File: src/rtl/wb_demux_router.sv
// Write-back demultiplexer: routes a tagged result to one of NDEST sinks
// through a 2-entry in-order skid buffer; reserved selects are dropped and counted.
module wb_demux_router #(
    parameter int DATA_W = 16,
    parameter int NDEST  = 6,
    parameter int CNT_W  = 8
) (
    input  logic              clk,
    input  logic              rst,
    input  logic              in_valid,
    output logic              in_ready,
    input  logic [DATA_W-1:0] in_data,
    input  logic [2:0]        in_sel,
    output logic [NDEST-1:0]  out_valid,
    input  logic [NDEST-1:0]  out_ready,
    output logic [DATA_W-1:0] out_data,
    output logic              drop_pulse,
    output logic [CNT_W-1:0]  drop_count
);

    localparam logic [2:0] NDEST_SEL = 3'(NDEST);

    logic [DATA_W-1:0] data_mem [2];
    logic [2:0]        sel_mem  [2];
    logic              wptr;
    logic              rptr;
    logic [1:0]        count;
    logic [DATA_W-1:0] last_data;
    logic              accept;
    logic              push;
    logic              drop;
    logic              pop;
    logic [2:0]        head_sel;

    // in_ready depends only on the registered fill level, never on out_ready
    assign in_ready = (count != 2'd2);
    assign accept   = in_valid & in_ready;
    assign push     = accept & (in_sel < NDEST_SEL);
    assign drop     = accept & (in_sel >= NDEST_SEL);
    assign head_sel = sel_mem[rptr];

    always_comb begin
        out_valid = '0;
        for (int k = 0; k < NDEST; k++) begin
            out_valid[k] = (count != 2'd0) && (head_sel == 3'(k));
        end
    end

    // Only the ready of the head's own destination can pop it
    assign pop      = |(out_valid & out_ready);
    assign out_data = (count != 2'd0) ? data_mem[rptr] : last_data;

    always_ff @(posedge clk) begin
        if (rst) begin
            count      <= 2'd0;
            wptr       <= 1'b0;
            rptr       <= 1'b0;
            last_data  <= '0;
            drop_pulse <= 1'b0;
            drop_count <= '0;
            for (int i = 0; i < 2; i++) begin
                data_mem[i] <= '0;
                sel_mem[i]  <= 3'd0;
            end
        end else begin
            if (push) begin
                data_mem[wptr] <= in_data;
                sel_mem[wptr]  <= in_sel;
                wptr           <= ~wptr;
            end
            // Remember the delivered value so out_data holds it once empty
            if (pop) begin
                rptr      <= ~rptr;
                last_data <= data_mem[rptr];
            end
            case ({push, pop})
                2'b10:   count <= count + 2'd1;
                2'b01:   count <= count - 2'd1;
                default: count <= count;
            endcase
            drop_pulse <= drop;
            if (drop && (drop_count != {CNT_W{1'b1}})) begin
                drop_count <= drop_count + 1'b1;
            end
        end
    end

endmodule

File: config.mk
export PLATFORM = ihp-sg13g2
export DESIGN_NAME = wb_demux_router
export DESIGN_NICKNAME = d
export VERILOG_FILES = /design/src/rtl/wb_demux_router.sv
export SDC_FILE = /design/constraint.sdc
export NUM_CORES = 1
export LEC_CHECK = 0
export BUFFER_PORTS_ARGS = -buffer_cell sg13g2_buf_2
export CORE_MARGIN = 22
export CORE_UTILIZATION = 60
export DETAILED_ROUTE_END_ITERATION = 6
export GPL_ROUTABILITY_DRIVEN = 0
export GPL_TIMING_DRIVEN = 0
export PLACE_DENSITY = 0.86
export SYNTH_ARGS = -nofsm -noshare
export SYNTH_HDL_FRONTEND = slang
export SYNTH_SLANG_ARGS = --single-unit
File: constraint.sdc
create_clock -name clk -period 3.65 [get_ports clk]
set_clock_uncertainty 0.15 [all_clocks]
set_input_delay 0.5475 -clock clk [delete_from_list [all_inputs] [get_ports clk]]
set_output_delay 0.5475 -clock clk [all_outputs]
set_load 0.005 [all_outputs]
File: ihp-sg13g2_excerpts/config.mk
# Some lines of ihp-sg13g2/config.mk
# A value set with ?= is a default, which the design's own settings replace.
export DONT_USE_CELLS += \
sg13g2_lgcp_1 \
sg13g2_sighold \
sg13g2_slgcp_1 \
sg13g2_dfrbp_2
export IO_PLACER_V ?= Metal2
export IO_PLACER_H ?= Metal3
export MIN_ROUTING_LAYER    ?= Metal2
export MAX_ROUTING_LAYER    ?= Metal5
File: ihp-sg13g2_excerpts/tech.lef
# Some lines of ihp-sg13g2/lef/sg13g2_tech.lef
LAYER Metal1
  TYPE ROUTING ;
  DIRECTION HORIZONTAL ;
  PITCH 0.42 ;
  WIDTH 0.16 ;
END Metal1
LAYER Metal2
  TYPE ROUTING ;
  DIRECTION VERTICAL ;
  PITCH 0.48 ;
  WIDTH 0.20 ;
END Metal2
LAYER Metal3
  TYPE ROUTING ;
  DIRECTION HORIZONTAL ;
  PITCH 0.42 ;
  WIDTH 0.20 ;
END Metal3
LAYER Metal4
  TYPE ROUTING ;
  DIRECTION VERTICAL ;
  PITCH 0.48 ;
  WIDTH 0.20 ;
END Metal4
LAYER Metal5
  TYPE ROUTING ;
  DIRECTION HORIZONTAL ;
  PITCH 0.42 ;
  WIDTH 0.20 ;
END Metal5
# Some lines of ihp-sg13g2/lef/sg13g2_stdcell.lef
SITE CoreSite
  CLASS CORE ;
  SIZE 0.48 BY 3.78 ;
END CoreSite
File: ihp-sg13g2_excerpts/setRC.tcl
# Some lines of ihp-sg13g2/setRC.tcl
# Resistance in kohm and capacitance in pF, per um of wire. Final timing uses extracted values instead.
set_layer_rc -layer Metal2 -resistance 2.53519E-03 -capacitance 1.69121E-04
set_layer_rc -layer Metal3 -resistance 1.54329E-03 -capacitance 1.82832E-04
set_layer_rc -layer Metal4 -resistance 6.31424E-04 -capacitance 1.66454E-04
set_layer_rc -layer Metal5 -resistance 6.84051E-04 -capacitance 8.57431E-05
set_wire_rc -signal -resistance 2.07259E-03 -capacitance 1.73072E-04
set_wire_rc -clock -resistance 2.48603E-03 -capacitance 1.44812E-04
File: ihp-sg13g2_excerpts/cells.lib
/* Excerpt of the cell library that the flow read, with its values unchanged. It holds, for a
   selection of cell families, the type with the most total area after synthesis of run 1. Some
   cells of the worst setup path after synthesis of run 1 are included. Some of that path's arcs
   have their delay table, with only the index points near the path's slews and loads. Of an arc's
   conditions, only those that set its delay on the path are kept. The other tables are samples, cut
   to their first index points. Everything else is left out. */
/* ihp-sg13g2/lib/sg13g2_stdcell_typ_1p20V_25C.lib */
library (sg13g2_stdcell_typ_1p20V_25C) {
  delay_model : table_lookup;
  capacitive_load_unit (1,pf);
  leakage_power_unit : "1pW";
  time_unit : "1ns";
  voltage_unit : "1V";
  input_threshold_pct_fall : 50;
  input_threshold_pct_rise : 50;
  nom_temperature : 25;
  nom_voltage : 1.2;
  output_threshold_pct_fall : 50;
  output_threshold_pct_rise : 50;
  slew_lower_threshold_pct_fall : 20;
  slew_lower_threshold_pct_rise : 20;
  slew_upper_threshold_pct_fall : 80;
  slew_upper_threshold_pct_rise : 80;
  operating_conditions (sg13g2_stdcell_typ_1p20V_25C) {
    process : 1;
    temperature : 25;
    voltage : 1.2;
  }
  lu_table_template (TIMING_DELAY_7x7ds1) {
    variable_1 : input_net_transition;
    variable_2 : total_output_net_capacitance;
  }
  power_lut_template (passive_POWER_7x1ds1) {
    variable_1 : input_transition_time;
  }
  cell (sg13g2_buf_2) {
    area : 9.072;
    pin (X) {
      direction : "output";
      function : "A";
      max_capacitance : 0.6;
      timing () {
        related_pin : "A";
        timing_sense : positive_unate;
        timing_type : combinational;
        cell_fall (TIMING_DELAY_7x7ds1) {
          index_1 ("0.0186, 0.0966");
          index_2 ("0.0468, 0.078");
          values ( \
            "0.122568, 0.157706", \
            "0.160149, 0.195372" \
          );
        }
      }
    }
    pin (A) {
      direction : "input";
      capacitance : 0.00261926;
    }
  }
  cell (sg13g2_dfrbpq_1) {
    area : 48.9888;
    cell_leakage_power : 510.516;
    pin (Q) {
      direction : "output";
      function : "IQ";
      max_capacitance : 0.3;
    }
    pin (CLK) {
      direction : "input";
      capacitance : 0.00276968;
      internal_power () {
        rise_power (passive_POWER_7x1ds1) {
          index_1 ("0.0186, 0.0966, 0.174");
          values ( \
            "0.0110468, 0.0106605, 0.0106869" \
          );
        }
      }
    }
    pin (D) {
      direction : "input";
      capacitance : 0.00141962;
    }
    pin (RESET_B) {
      direction : "input";
      capacitance : 0.00508666;
    }
    ff (IQ,IQN) {
      clear : "RESET_B'";
      clocked_on : "CLK";
      next_state : "D";
    }
  }
  cell (sg13g2_mux2_1) {
    area : 18.144;
    cell_leakage_power : 246.339;
    pin (X) {
      direction : "output";
      function : "(!S*A0)+(S*A1)";
      max_capacitance : 0.3;
      timing () {
        related_pin : "S";
        timing_sense : negative_unate;
        timing_type : combinational;
        when : "(A0 * !A1)";
        cell_rise (TIMING_DELAY_7x7ds1) {
          index_1 ("0.0186, 0.0966, 0.174");
          index_2 ("0.001, 0.0234");
          values ( \
            "0.115562, 0.184804", \
            "0.148863, 0.218209", \
            "0.169573, 0.238893" \
          );
        }
      }
    }
    pin (A0) {
      direction : "input";
      capacitance : 0.00278055;
    }
    pin (A1) {
      direction : "input";
      capacitance : 0.00288461;
    }
    pin (S) {
      direction : "input";
      capacitance : 0.00505031;
    }
  }
  cell (sg13g2_nand2_1) {
    area : 7.2576;
    pin (Y) {
      direction : "output";
      function : "!(A*B)";
      max_capacitance : 0.3;
      timing () {
        related_pin : "B";
        timing_sense : negative_unate;
        timing_type : combinational;
        cell_rise (TIMING_DELAY_7x7ds1) {
          index_1 ("0.0186, 0.0966");
          index_2 ("0.001, 0.0234");
          values ( \
            "0.0264791, 0.090237", \
            "0.0522366, 0.133473" \
          );
        }
        cell_fall (TIMING_DELAY_7x7ds1) {
          index_1 ("0.0186, 0.0966, 0.174");
          index_2 ("0.001, 0.0234");
          values ( \
            "0.0350609, 0.128175", \
            "0.0596944, 0.16506", \
            "0.0739712, 0.196359" \
          );
        }
      }
    }
    pin (A) {
      direction : "input";
      capacitance : 0.00288593;
    }
    pin (B) {
      direction : "input";
      capacitance : 0.00297812;
    }
  }
  cell (sg13g2_nor2_1) {
    area : 7.2576;
    pin (Y) {
      direction : "output";
      function : "!(A+B)";
      max_capacitance : 0.3;
      timing () {
        related_pin : "B";
        timing_sense : negative_unate;
        timing_type : combinational;
        cell_rise (TIMING_DELAY_7x7ds1) {
          index_1 ("0.174, 0.3294");
          index_2 ("0.001, 0.0234, 0.039");
          values ( \
            "0.0706742, 0.236449, 0.327929", \
            "0.0875366, 0.294866, 0.395804" \
          );
        }
      }
    }
    pin (A) {
      direction : "input";
      capacitance : 0.00304068;
    }
    pin (B) {
      direction : "input";
      capacitance : 0.00291906;
    }
  }
  cell (sg13g2_nor2b_1) {
    area : 9.072;
    cell_leakage_power : 130.258;
    pin (Y) {
      direction : "output";
      function : "!(A+!B_N)";
      max_capacitance : 0.3;
    }
    pin (A) {
      direction : "input";
      capacitance : 0.00292348;
    }
    pin (B_N) {
      direction : "input";
      capacitance : 0.00226593;
    }
  }
}
* Word-level counts from Yosys, hierarchy flattened *
Memories as Yosys holds them, arrays and structs flattened. A register that Yosys moved wholly into a read port is not among the register bits.
Cells that the tools add are included.
W data, S select, Z words.

storage, ports and cells
  register bits after elaboration = 29
  memory bits (writable) = 38
  bits of input ports = 28
  output and inout port bits = 32
  word-level logic and storage cells = 58
  memories kept = 2

operators by class
  $add $sub $neg = 3
  $lt $le $gt $ge = 2
  eq/ne operators = 9
  multiplexer cells = 17
  bitwise operators = 6
  reductions and logical operators = 13

memories
  memory    depth  width  read ports  clocked after Yosys merged registers in  wr ports  RTL line  source
  data_mem  2      16     1           1                                        2         23        logic [DATA_W-1:0] data_mem [2];
  sel_mem   2      3      1           1                                        2         24        logic [2:0] sel_mem [2];

operators by type and width
  operator               count
  $mux W16               2
  $reduce_or A16 Y1      1
  $mux W1                13
  $add A8 B1 Y8 const B  1
  $ne A8 B8 Y1 const B   1
  $logic_and A1 B1 Y1    7
  $and A6 B6 Y6          1
  $eq A3 B2 Y1 const B   2
  $eq A3 B3 Y1 const B   2
  $reduce_or A6 Y1       1
  $pmux W2 S2            1
  $reduce_bool A2 Y1     2
  $and A1 B1 Y1          3
  $eq A3 B1 Y1 const B   1
  $ge A3 B3 Y1 const B   1
  $logic_not A3 Y1       1
  $lt A3 B3 Y1 const B   1
  $mux W3                1
  $reduce_or A3 Y1       1
  $add A2 B1 Y2 const B  1
  $eq A2 B1 Y1 const B   1
  $eq A2 B2 Y1 const B   1
  $ne A2 B2 Y1 const B   1
  $not A1 Y1             2
  $sub A2 B1 Y2 const B  1

* Logic depth before layout (Yosys ltp) *
Gate-level depths: netlist of run 1.

  word-level depth = 8
  mapped depth = 9
  depth with buffers taken out = 6

* Least setup slack after synthesis of run 1 *
OpenSTA, ideal clock, no wires.

  kind = input port to flip-flop
  start = in in_sel[1]
  end = mem data_mem[1][10]
  library setup time = 0.118 ns
  data arrival time = 1.351 ns
  data required time = 3.382 ns
  setup slack = 2.031 ns
  cell stages on the path = 7
  path buffers = 2
  cell sequence = nand2_1 nand3_1 nor2_1 nand2_1 buf_2 buf_2 mux2_1

RTL lines
  what                RTL line  source
  start: declaration  13        input logic [2:0] in_sel,
  end: declaration    23

* The excerpt's cells in the synthesized netlist of run 1 *
instances and area
  cell              count  area of all instances (um^2)
  dfrbpq_1          68     3,331.2
  mux2_1            54     979.8
  nor2b_1           37     335.7
  nor2_1            39     283.0
  nand2_1           7      50.8
  buf_2             3      27.2
  other types (23)  119    1,164.1
  total             327    6,171.8

* Slew, load and delay along the worst setup path after synthesis of run 1 *
OpenSTA, ideal clock, no wires.

launch
  kind = input port to flip-flop
  input arrival = 0.5475 ns

arc by arc
  cell     pins    transitions   input slew (ns)  fanout  load (pF)  cell delay (ns)  output arrival (ns)
  nand2_1  B to Y  fall to rise  0.0000           2       0.0057     0.0328           0.5803
  nand3_1  C to Y  rise to fall  0.0326           5       0.0212     0.1848           0.7650
  nor2_1   B to Y  fall to rise  0.1949           1       0.0031     0.0890           0.8540
  nand2_1  B to Y  rise to fall  0.0747           1       0.0026     0.0600           0.9140
  buf_2    A to X  fall to fall  0.0392           10      0.0476     0.1334           1.0474
  buf_2    A to X  fall to fall  0.0833           10      0.0500     0.1574           1.2048
  mux2_1   S to X  fall to rise  0.0872           1       0.0014     0.1461           1.3509

at the end point
  data arrival time = 1.3509 ns
  data required time = 3.3819 ns
  setup slack = 2.0310 ns

==> flow_metrics.tcl, run 1 <==
set metrics [dict create \
    status "complete, but fails checks" \
    violations "max-fanout violations" \
    finalHoldViolCount 0 \
    root_buffer "buf_4" \
    drt-total-wl_um 11600 \
    routedWlPerCell_um 23.2 \
    rsz0062_at_grt "no" \
    cts_tree "built" \
    max_freq_mhz 405 \
    synth_seq_area_share_pct 54.0 \
    path_clk_slew_ns 0.03 \
    path_max_fanout 8 \
    seqPwrFrac_pct 52.3 \
    crit_path_frequent_cell "buf_1" \
    fin_nets 519 \
    tightest_slew_ns 0.319 \
    top_level_ports 60 \
    synth.area.top_cells "dfrbpq_1 (54%), mux2_1 (16%), nor2b_1 (5.4%)" \
    synth.cell_area_mm2 0.00617 \
    fin_tns_setup_ns 0 \
    startpoint_type "flip-flop" \
    maxSlewViolCount 0 \
    setup-violations-final 0 \
    grt_pass1_wl_um 18600 \
    synthDominantAreaCellType "dfrbpq_1" \
    synth.avg_cell_area_um2 18.9 \
    antenna_found_initial 0 \
    fp.dieW_um 145 \
    cts-resized-gates 0 \
    max-cap-violations 0 \
    num_vias 2716 \
    postCtsSetupBuffers 0 \
    area_growth_pct 26.2 \
    clock_power_share_pct 24.1 \
    post-route-period-util_pct 67.7 \
    p_int_uw 1780 \
    nFillCells 412 \
    cts_made_buffers 17 \
    synth_top_area_share_pct 54.0 \
    synthCells 327 \
    gr-total-overflow 0 \
    drtIter0Drc 126 \
    grt_max_degree 17 \
    slowest_delay_ns 0.25 \
    cp-end-kind "primary output" \
    ys_types 29 \
    clkLatencyLatePin_ns 0.33 \
    layout-drive-gt1-share_pct 16.8 \
    hold_path.class "reg2reg" \
    switching_share_pct 21.8 \
    synth_warnings 1 \
    ant_nets 0 \
    dieArea_mm2 0.0211 \
    path_cells "buf_2 > buf_1 > buf_1 > buf_1 > mux2_1 > mux2_1 > buf_2" \
    ctsLongestPathBuffers 2 \
    cts.sinks 68 \
    fp.dieH_um 145 \
    start_util_pct 62.0 \
    track_usage_pct 7.86 \
    power.total_uw 2280 \
    drc 0 \
    cts_max_level 4 \
    firstDrtPassIters 4 \
    hold_buffers 0 \
    vias_per_cell 5.42 \
    tapCellCount 0 \
    rows 26 \
    slew_headroom_pct 87.3 \
    ir_drop_v 0.00344 \
    coreArea_mm2 0.00995 \
    port_buffers 58 \
    hold_slack_ns 0.155 \
    cp_data_arrival_time_ns 1.77 \
    crit_type "reg2out" \
    post-route-min-period_ns 2.47 \
    p_leak_uw 0.185 \
    required_ns 2.95 \
    p_per_area_mw_per_mm2 293 \
    antenna_cells 0 \
    crit_path_top_delay_cell "buf_1" \
    p_switching_uw 498 \
    comb_power_share_pct 23.6 \
    dp_hpwl_um 9230 \
    synth_seq_cells 68 \
    grt_pass1_vias 2872 \
    drv_fanout 1 \
]
[routing by layer]
metal | wire length [um] | track usage (%)
Metal4 | 306 | 0
Metal2 | 6360 | 20.6
Metal3 | 4970 | 11.9
Metal5 | 0 | 0
[sequential cells by signal (all words and copies together) (netlist names), named ones only]
signal and flops:
drop_count 8, count 2, sel_mem 6, last_data 16, drop_pulse 1, rptr 1
wptr 1, data_mem 32
[cell families after synthesis]
logic type | Yosys count | synth area share [%]
AOI/OAI and AO/OA | 29 | 5.13
xor gates and xnor gates | 9 | 2.12
buffers and inverters | 42 | 5.26
DFF | 68 | 54.0
muxes | 55 | 16.2
other | 1 | 0.118
and+or+nand+nor | 123 | 17.2
[power groups by stage]
stage	combinational, uW	clock, uW	sequential, uW
global placement	502	0	1200
global route	591	588	1200
finish	538	550	1190
detailed placement	538	0	1200
CTS	544	558	1190
floorplan	373	0	1190
[critical path, delay by kind of cell (launching register included)]
kind	cells	cell delay (ns)
multiplexers	2	0.36
flip-flops	1	0.24
buffers and inverters	5	0.86
[synthesized netlist by cell type]
| library cell | instances |
|---|---|
| buf_4 | 1 |
| nor2_1 | 39 |
| nand3b_1 | 1 |
| and4_1 | 1 |
| nand2_1 | 7 |
| tiehi | 1 |
| nand2b_1 | 3 |
| dfrbpq_1 | 68 |
| nor2b_1 | 37 |
| nand4_1 | 1 |
| buf_2 | 3 |
| xnor2_1 | 3 |
| mux2_2 | 1 |
| a221oi_1 | 2 |
| a21o_1 | 2 |
| and2_1 | 1 |
| nand3_1 | 4 |
| nor3_1 | 23 |
| or2_1 | 2 |
| a21oi_1 | 3 |
| nor3_2 | 1 |
| mux2_1 | 54 |
| inv_1 | 23 |
| xor2_1 | 6 |
| o21ai_1 | 2 |
| a22oi_1 | 20 |
| buf_1 | 12 |
| and3_1 | 3 |
| buf_8 | 3 |
[per-stage QoR]
stage                     std cells  area [um2]  util [%]  setup WS [ns]
final                           501        7790      78.2           1.18
after global routing            501        7790      78.2           1.00
after CTS                       501        7790      78.2           1.14
after detailed placement        472        7330      73.6           1.39
after global placement          452        7190      72.2           1.63
after floorplan                 394        6660         -           2.03
[final cells by class]
cell class                 instances  area [um2]  area share [%]
buffer                            19         200            2.56
clock buffer                      17         392            5.03
clock inverter                    12        65.3           0.839
inverter                          23         125            1.61
multi-input combinational        216        2510            32.2
sequential                        68        3330            42.8
tie                               68         494            6.34
timing repair buffer              78         671            8.62
[cells in the final DEF, fill, tap and decap left out, types with 2 or more instances in the layout]
cell type | netlist | layout
a221oi_1 | 2 | 2
nor2_1 | 39 | 39
or2_1 | 2 | 2
tiehi | 1 | 68
and3_1 | 3 | 3
buf_1 | 12 | 32
buf_8 | 3 | 19
inv_1 | 23 | 35
xor2_1 | 6 | 6
nor2b_1 | 37 | 37
buf_4 | 1 | 2
nor3_1 | 23 | 23
a21oi_1 | 3 | 3
a21o_1 | 2 | 2
mux2_1 | 54 | 54
nand3_1 | 4 | 4
nand2_1 | 7 | 7
xnor2_1 | 3 | 3
dfrbpq_1 | 68 | 68
a22oi_1 | 20 | 20
buf_2 | 3 | 61
o21ai_1 | 2 | 2
nand2b_1 | 3 | 3
[final timing paths]
kind	startpoint	to	slack [ns]	cells after the start
setup / recovery	flip-flop	out_data[13]	1.18	7
hold / removal	last_data[5]	last_data[5]	0.16	2
setup reg to reg	flip-flop	rptr	1.44	12
hold reg to reg	last_data[5]	last_data[5]	0.16	2
No activity file was read; power rests on OpenSTA's default activity.
==> inputs of run 2 (changes only) <==
ABC_AREA = 1   (was not set)
CORE_UTILIZATION = 51   (was 60)
PLACE_DENSITY = 0.78   (was 0.86)
clock period = 2.1 ns   (was 3.65 ns; I/O delays follow)
==> run 2 against run 1 <==
The run still ends with max-fanout violations unresolved. Clock-buffer cell count unchanged. Sequential cell count unchanged. Synthesized cell count up 20%. Non-clock buffer count up 1.
==> flow_metrics.tcl, run 2 <==
set metrics [dict create \
    antenna_cells 0 \
    startpoint_type "flip-flop" \
    postCtsSetupBuffers 0 \
    hold_slack_ns 0.0221 \
    synth.cell_area_mm2 0.00603 \
    r2r_end "last_data[12]" \
    cts.sinks 68 \
    drt-total-wl_um 13000 \
    netlist_top_cells_count "o21ai_1 (72), dfrbpq_1 (68), nand2_1 (63)" \
    violations "max-fanout violations" \
    ctsLongestPathBuffers 2 \
    synth_most_common_cell "o21ai_1" \
    gr-total-overflow 0 \
    fin_tns_setup_ns 0 \
    num_vias 3048 \
    largest-register "data_mem" \
    switching_share_pct 28.0 \
    tightest_slew_ns 0.251 \
    fp.dieH_um 153 \
    synth_warnings 1 \
    antenna_found_initial 0 \
    coreArea_mm2 0.0115 \
    p_leak_uw 0.271 \
    synthMuxAreaShare_pct 0 \
    hold_path.class "in2reg" \
    clock_power_share_pct 22.0 \
    p_int_uw 3140 \
    synthSimpleGateAreaFrac_pct 20.4 \
    drtIter0Drc 162 \
    synth_seq_cells 68 \
    synth_xor_xnor_area_share_pct 0.482 \
    required_ns 1.63 \
    hold_path_depth 3 \
    start_util_pct 52.5 \
    slew_headroom_pct 90.0 \
    holdPathEnd "data_mem[0][5]" \
    seqPwrFrac_pct 49.4 \
    path_clk_slew_ns 0.03 \
    dp_hpwl_um 10200 \
    dieArea_mm2 0.0233 \
    post-route-period-util_pct 92.0 \
    layout_common_cells "o21ai_1 (72), buf_2 (68), dfrbpq_1 (68), tiehi (68), nand2_1 (63)" \
    post-route-min-period_ns 1.93 \
    synthDominantAreaCellType "dfrbpq_1" \
    ff2ff_path_depth 11 \
    grt_max_degree 17 \
    top_regs "data_mem: 32 flops, last_data: 16 flops, drop_count: 8 flops" \
    cts_max_level 4 \
    synthCells 391 \
    track_usage_pct 7.80 \
    synth_seq_area_share_pct 55.3 \
    firstDrtPassIters 4 \
    grt_pass1_wl_um 20400 \
    cts_tree "built" \
    synth_compound_area_share_pct 17.3 \
    top_level_ports 60 \
    p_per_area_mw_per_mm2 568 \
    path_max_fanout 8 \
    ir_drop_v 0.0117 \
    drv_fanout 1 \
    worstHoldStart "in_data[5]" \
    synth.area.top_cells "dfrbpq_1 (55%), o21ai_1 (11%), nand2_1 (7.6%)" \
    max_freq_mhz 518 \
    status "complete, but fails checks" \
    largest_reg_flops 32 \
    mostFrequentLayoutCell "o21ai_1" \
    synth.avg_cell_area_um2 15.4 \
    utilization_pct 66.9 \
    nFillCells 628 \
    fin_nets 586 \
    rows 28 \
    area_growth_pct 27.5 \
    drc 0 \
    routedWlPerCell_um 22.8 \
    crit_type "reg2out" \
    synth_comb_area_leader "simple AND/OR/NAND/NOR gates" \
    cts_made_buffers 17 \
    clkLatencyLatePin_ns 0.33 \
    vias_per_cell 5.37 \
    fp.dieW_um 153 \
    maxSlewViolCount 0 \
    ys_types 25 \
    finalHoldViolCount 0 \
    comb_power_share_pct 28.6 \
    root_buffer "buf_4" \
    grt_pass1_vias 3134 \
    setup-violations-final 0 \
    cp-end-kind "primary output" \
    regArea_mm2 0.00333 \
    port_buffers 59 \
    ant_nets 0 \
    p_switching_uw 1220 \
    rsz0062_at_grt "no" \
    multi_input_area_mm2 0.00230 \
    ys.flop_type "dfrbpq_1" \
    max-cap-violations 0 \
    rrSetupSlack_ns 0.30 \
    synth_top_area_share_pct 55.3 \
    layout-drive-gt1-share_pct 18.3 \
    tapCellCount 0 \
    cp_data_arrival_time_ns 1.47 \
]
==> run 2: cell types whose count changed in the layout (fill, tap and decap cells not counted), moves of 14 or more <==
cell	previous run	this run
o21ai_1	2	72
nand2b_1	3	17
a21oi_1	3	40
a22oi_1	20	0
nor2b_1	37	4
nor3_1	23	6
mux2_1	54	0
nand2_1	7	63
==> run 2: repair_timing <==
action | CTS | global route
endpoints found under the setup margin | 0 | 14
gates resized for setup | 0 | 4
endpoints found under the hold margin | 0 | 1
hold buffers | 0 | 1
==> run 2: layout make-up <==
class                   instances  area share, %
plain buffers                  17           2.15
inverters                      38           2.88
multi-input cells             267           30.0
flip-flops and latches         68           43.4
clock buffers                  17           5.10
tie cells                      68           6.42
clock inverters                12          0.850
repair buffers                 81           9.26
==> run 2: how the worst max path moves through the flow <==
stage,depth (start not counted),from,slack (ns),endpoint
floorplan,9,flip-flop,0.84,last_data[1]
global placement,8,in_sel[1],0.59,data_mem[0][10]
detailed placement,13,flip-flop,0.26,last_data[12]
CTS,8,flip-flop,0.04,out_data[1]
global route,8,flip-flop,0.07,out_data[1]
finish,8,flip-flop,0.17,out_data[1]
==> run 2: worst max-delay path: stages, from the launching register on <==
cell and delay, ns:
dfrbpq_1 0.24, inv_4 0.04, buf_2 0.13, buf_1 0.15, buf_2 0.17, nand2b_1 0.09, o21ai_1 0.07, a21oi_1 0.14
buf_2 0.11
==> run 2: logic make-up after synthesis <==
| logic type | Yosys count |
|---|---|
| buf+inv | 55 |
| flops | 68 |
| simple gates | 151 |
| xor+xnor | 2 |
| other cells | 1 |
| compound gates | 114 |
==> run 2: metrics by stage <==
stage	instances	area (um2)	setup WS (ns)	total power, uW
after floorplan	458	6510	0.838	2850
after global placement	517	7050	0.587	3290
after detailed placement	538	7200	0.257	3410
after CTS	567	7660	0.0423	4380
after global routing	568	7680	0.0716	4590
final	568	7680	0.169	4370
==> run 2: per-layer routing <==
layer | global-route usage [%] | wire (um) | vias up | part of all wire [%]
Metal1 | - | - | 1614 | -
Metal2 | 20.8 | 7340 | 1378 | 57
Metal3 | 11.4 | 5350 | 56 | 41
Metal4 | 0.157 | 283 | 0 | 2.2
Metal5 | 0 | 0 | - | 0
==> run 2: power by group through the flow <==
| stage | clock, uW | sequential (uW) | combinational (uW) |
|---|---|---|---|
| after floorplan | 0 | 2150 | 698 |
| after global placement | 0 | 2160 | 1130 |
| after detailed placement | 0 | 2170 | 1240 |
| after CTS | 975 | 2160 | 1250 |
| after global routing | 1020 | 2170 | 1400 |
| final | 960 | 2160 | 1250 |
==> inputs of run 3 (changes only) <==
RECOVER_POWER = 100   (was not set)
==> run 3 against run 2 <==
The run still ends with max-fanout violations unresolved. Routed wire length fell by 0.31%. Utilization fell by 0.98 points. Clock power barely moved. Global-route usage did not move. Worst setup slack got worse by 0.0049 ns. Sequential cell count did not move. Combinational power fell by 6%. Critical path depth fell by 1. Fmax fell by 0.25%. Largest power group unchanged. Highest routed layer unchanged.
==> flow_metrics.tcl, run 3 (synthesis results as in run 2) <==
set metrics [dict create \
    routedWlPerCell_um 22.8 \
    maxSlewViolCount 0 \
    ir_drop_v 0.00844 \
    port_buffers 59 \
    status "complete, but fails checks" \
    area_growth_pct 25.6 \
    gr-total-overflow 0 \
    place_area_mm2 0.00720 \
    post-route-min-period_ns 1.94 \
    cts_tree "built" \
    setup-violations-final 0 \
    rsz0062_at_grt "no" \
    slew_headroom_pct 86.8 \
    crit_buf_inv 5 \
    drtIter0Drc 176 \
    tapCellCount 0 \
    wl_metal4_um 430 \
    fp.dieW_um 153 \
    grt_pass1_vias 3134 \
    rows 28 \
    slowest_delay_ns 0.26 \
    max_freq_mhz 517 \
    crit_path_frequent_cell "buf_1" \
    coreArea_mm2 0.0115 \
    grt_pass1_wl_um 20400 \
    path_max_fanout 8 \
    num_vias 3035 \
    mostFrequentLayoutCell "o21ai_1" \
    hold_path.class "in2reg" \
    tightest_slew_ns 0.332 \
    fin_nets 586 \
    cts_max_level 4 \
    dp_hpwl_um 10200 \
    finalHoldViolCount 0 \
    firstDrtPassIters 5 \
    ctsLongestPathBuffers 2 \
    track_usage_pct 7.80 \
    cts_made_buffers 17 \
    metal3_length_um 5370 \
    cp-end-kind "primary output" \
    max-cap-violations 0 \
    p_leak_uw 0.272 \
    grt_max_degree 17 \
    startpoint_type "flip-flop" \
    power.total_uw 4290 \
    p_per_area_mw_per_mm2 566 \
    post-route-period-util_pct 92.2 \
    start_util_pct 52.5 \
    dieArea_mm2 0.0233 \
    path_clk_slew_ns 0.03 \
    drv_fanout 1 \
    drc 0 \
    largest_reg_flops 32 \
    crit_path_top_delay_cell "dfrbpq_1" \
    layout-drive-gt1-share_pct 11.1 \
    crit_type "reg2out" \
    stdcell_area_mm2 0.00757 \
    antenna_cells 0 \
    path_cells "inv_4 > buf_2 > buf_1 > buf_1 > o21ai_1 > a21oi_1 > buf_1" \
    cp_top_family "buffers and inverters" \
    clkLatencyLatePin_ns 0.33 \
    fp.dieH_um 153 \
    top_regs "data_mem: 32 flops, last_data: 16 flops, drop_count: 8 flops" \
    vias_per_cell 5.34 \
    root_buffer "buf_4" \
    cp_data_arrival_time_ns 1.47 \
    cts.sinks 68 \
    required_ns 1.63 \
    top_level_ports 60 \
    layout_common_cells "o21ai_1 (72), dfrbpq_1 (68), tiehi (68)" \
    ant_nets 0 \
    violations "max-fanout violations" \
    fin_cells 568 \
    wl_metal2_um 7130 \
    antenna_found_initial 0 \
    drt-total-wl_um 12900 \
    place_inst 538 \
    largest-register "data_mem" \
    fin_tns_setup_ns 0 \
]
-- run 3: cell types whose count changed in the layout (fill, tap and decap cells not counted), moves of 2 or more --
| cell | before | now |
|---|---|---|
| buf_1 | 27 | 60 |
| nor2_2 | 4 | 2 |
| buf_2 | 68 | 36 |
| nor2_1 | 38 | 40 |
| nand2_2 | 3 | 1 |
| nor3_2 | 3 | 1 |
| nor3_1 | 6 | 8 |
| nand2_1 | 63 | 65 |
-- run 3: power by group --
part	internal [uW]	switching, uW	total [uW]
Combinational	419	748	1170
Sequential	2070	90.2	2160
Clock	590	371	962
Total	3080	1210	4290
-- run 3: path summary, 6_finish.rpt --
check | start | endpoint | slack [ns] | depth (start not counted)
max reg2reg | flip-flop | last_data[1] | 0.21 | 11
min reg2reg | data_mem[0][10] | data_mem[0][10] | 0.14 | 2
max | flip-flop | out_data[2] | 0.16 | 7
min | in_data[5] | data_mem[0][5] | 0.02 | 3
-- run 3: timing repair --
action	CTS	global route
endpoints found under the setup margin	0	14
hold buffers	0	1
hold endpoints to repair	0	1
setup buffers	0	0
gates resized for setup	0	4
-- run 3: layout make-up --
class                      count  area (um2)
timing repair buffer          81         659
sequential                    68        3330
clock buffer                  17         392
inverter                      38         221
tie                           68         494
fill                         645        3910
buffer                        17         143
multi-input combinational    267        2260
clock inverter                12        65.3
-- run 3: through the flow --
stage	util, %	setup slack, ns	hold WS (ns)
floorplan	-	0.838	0.116
global placement	61.4	0.587	0.125
detailed placement	62.7	0.257	0.131
CTS	66.7	0.0423	0.00899
global route	65.9	0.0430	0.0133
finish	65.9	0.164	0.0224
-- run 3: metal layers --
layer | share of wire, % | up-vias | global-route usage (%)
Metal2 | 55 | 1352 | 20.8
Metal4 | 3.3 | 0 | 0.157
Metal5 | 0 | - | 0
Metal1 | - | 1616 | -
Metal3 | 42 | 67 | 11.4
-- run 3: tightest hold or removal path, cell delays in order --
cell and delay, ns:
buf_2 0.06, inv_1 0.04, o21ai_1 0.06
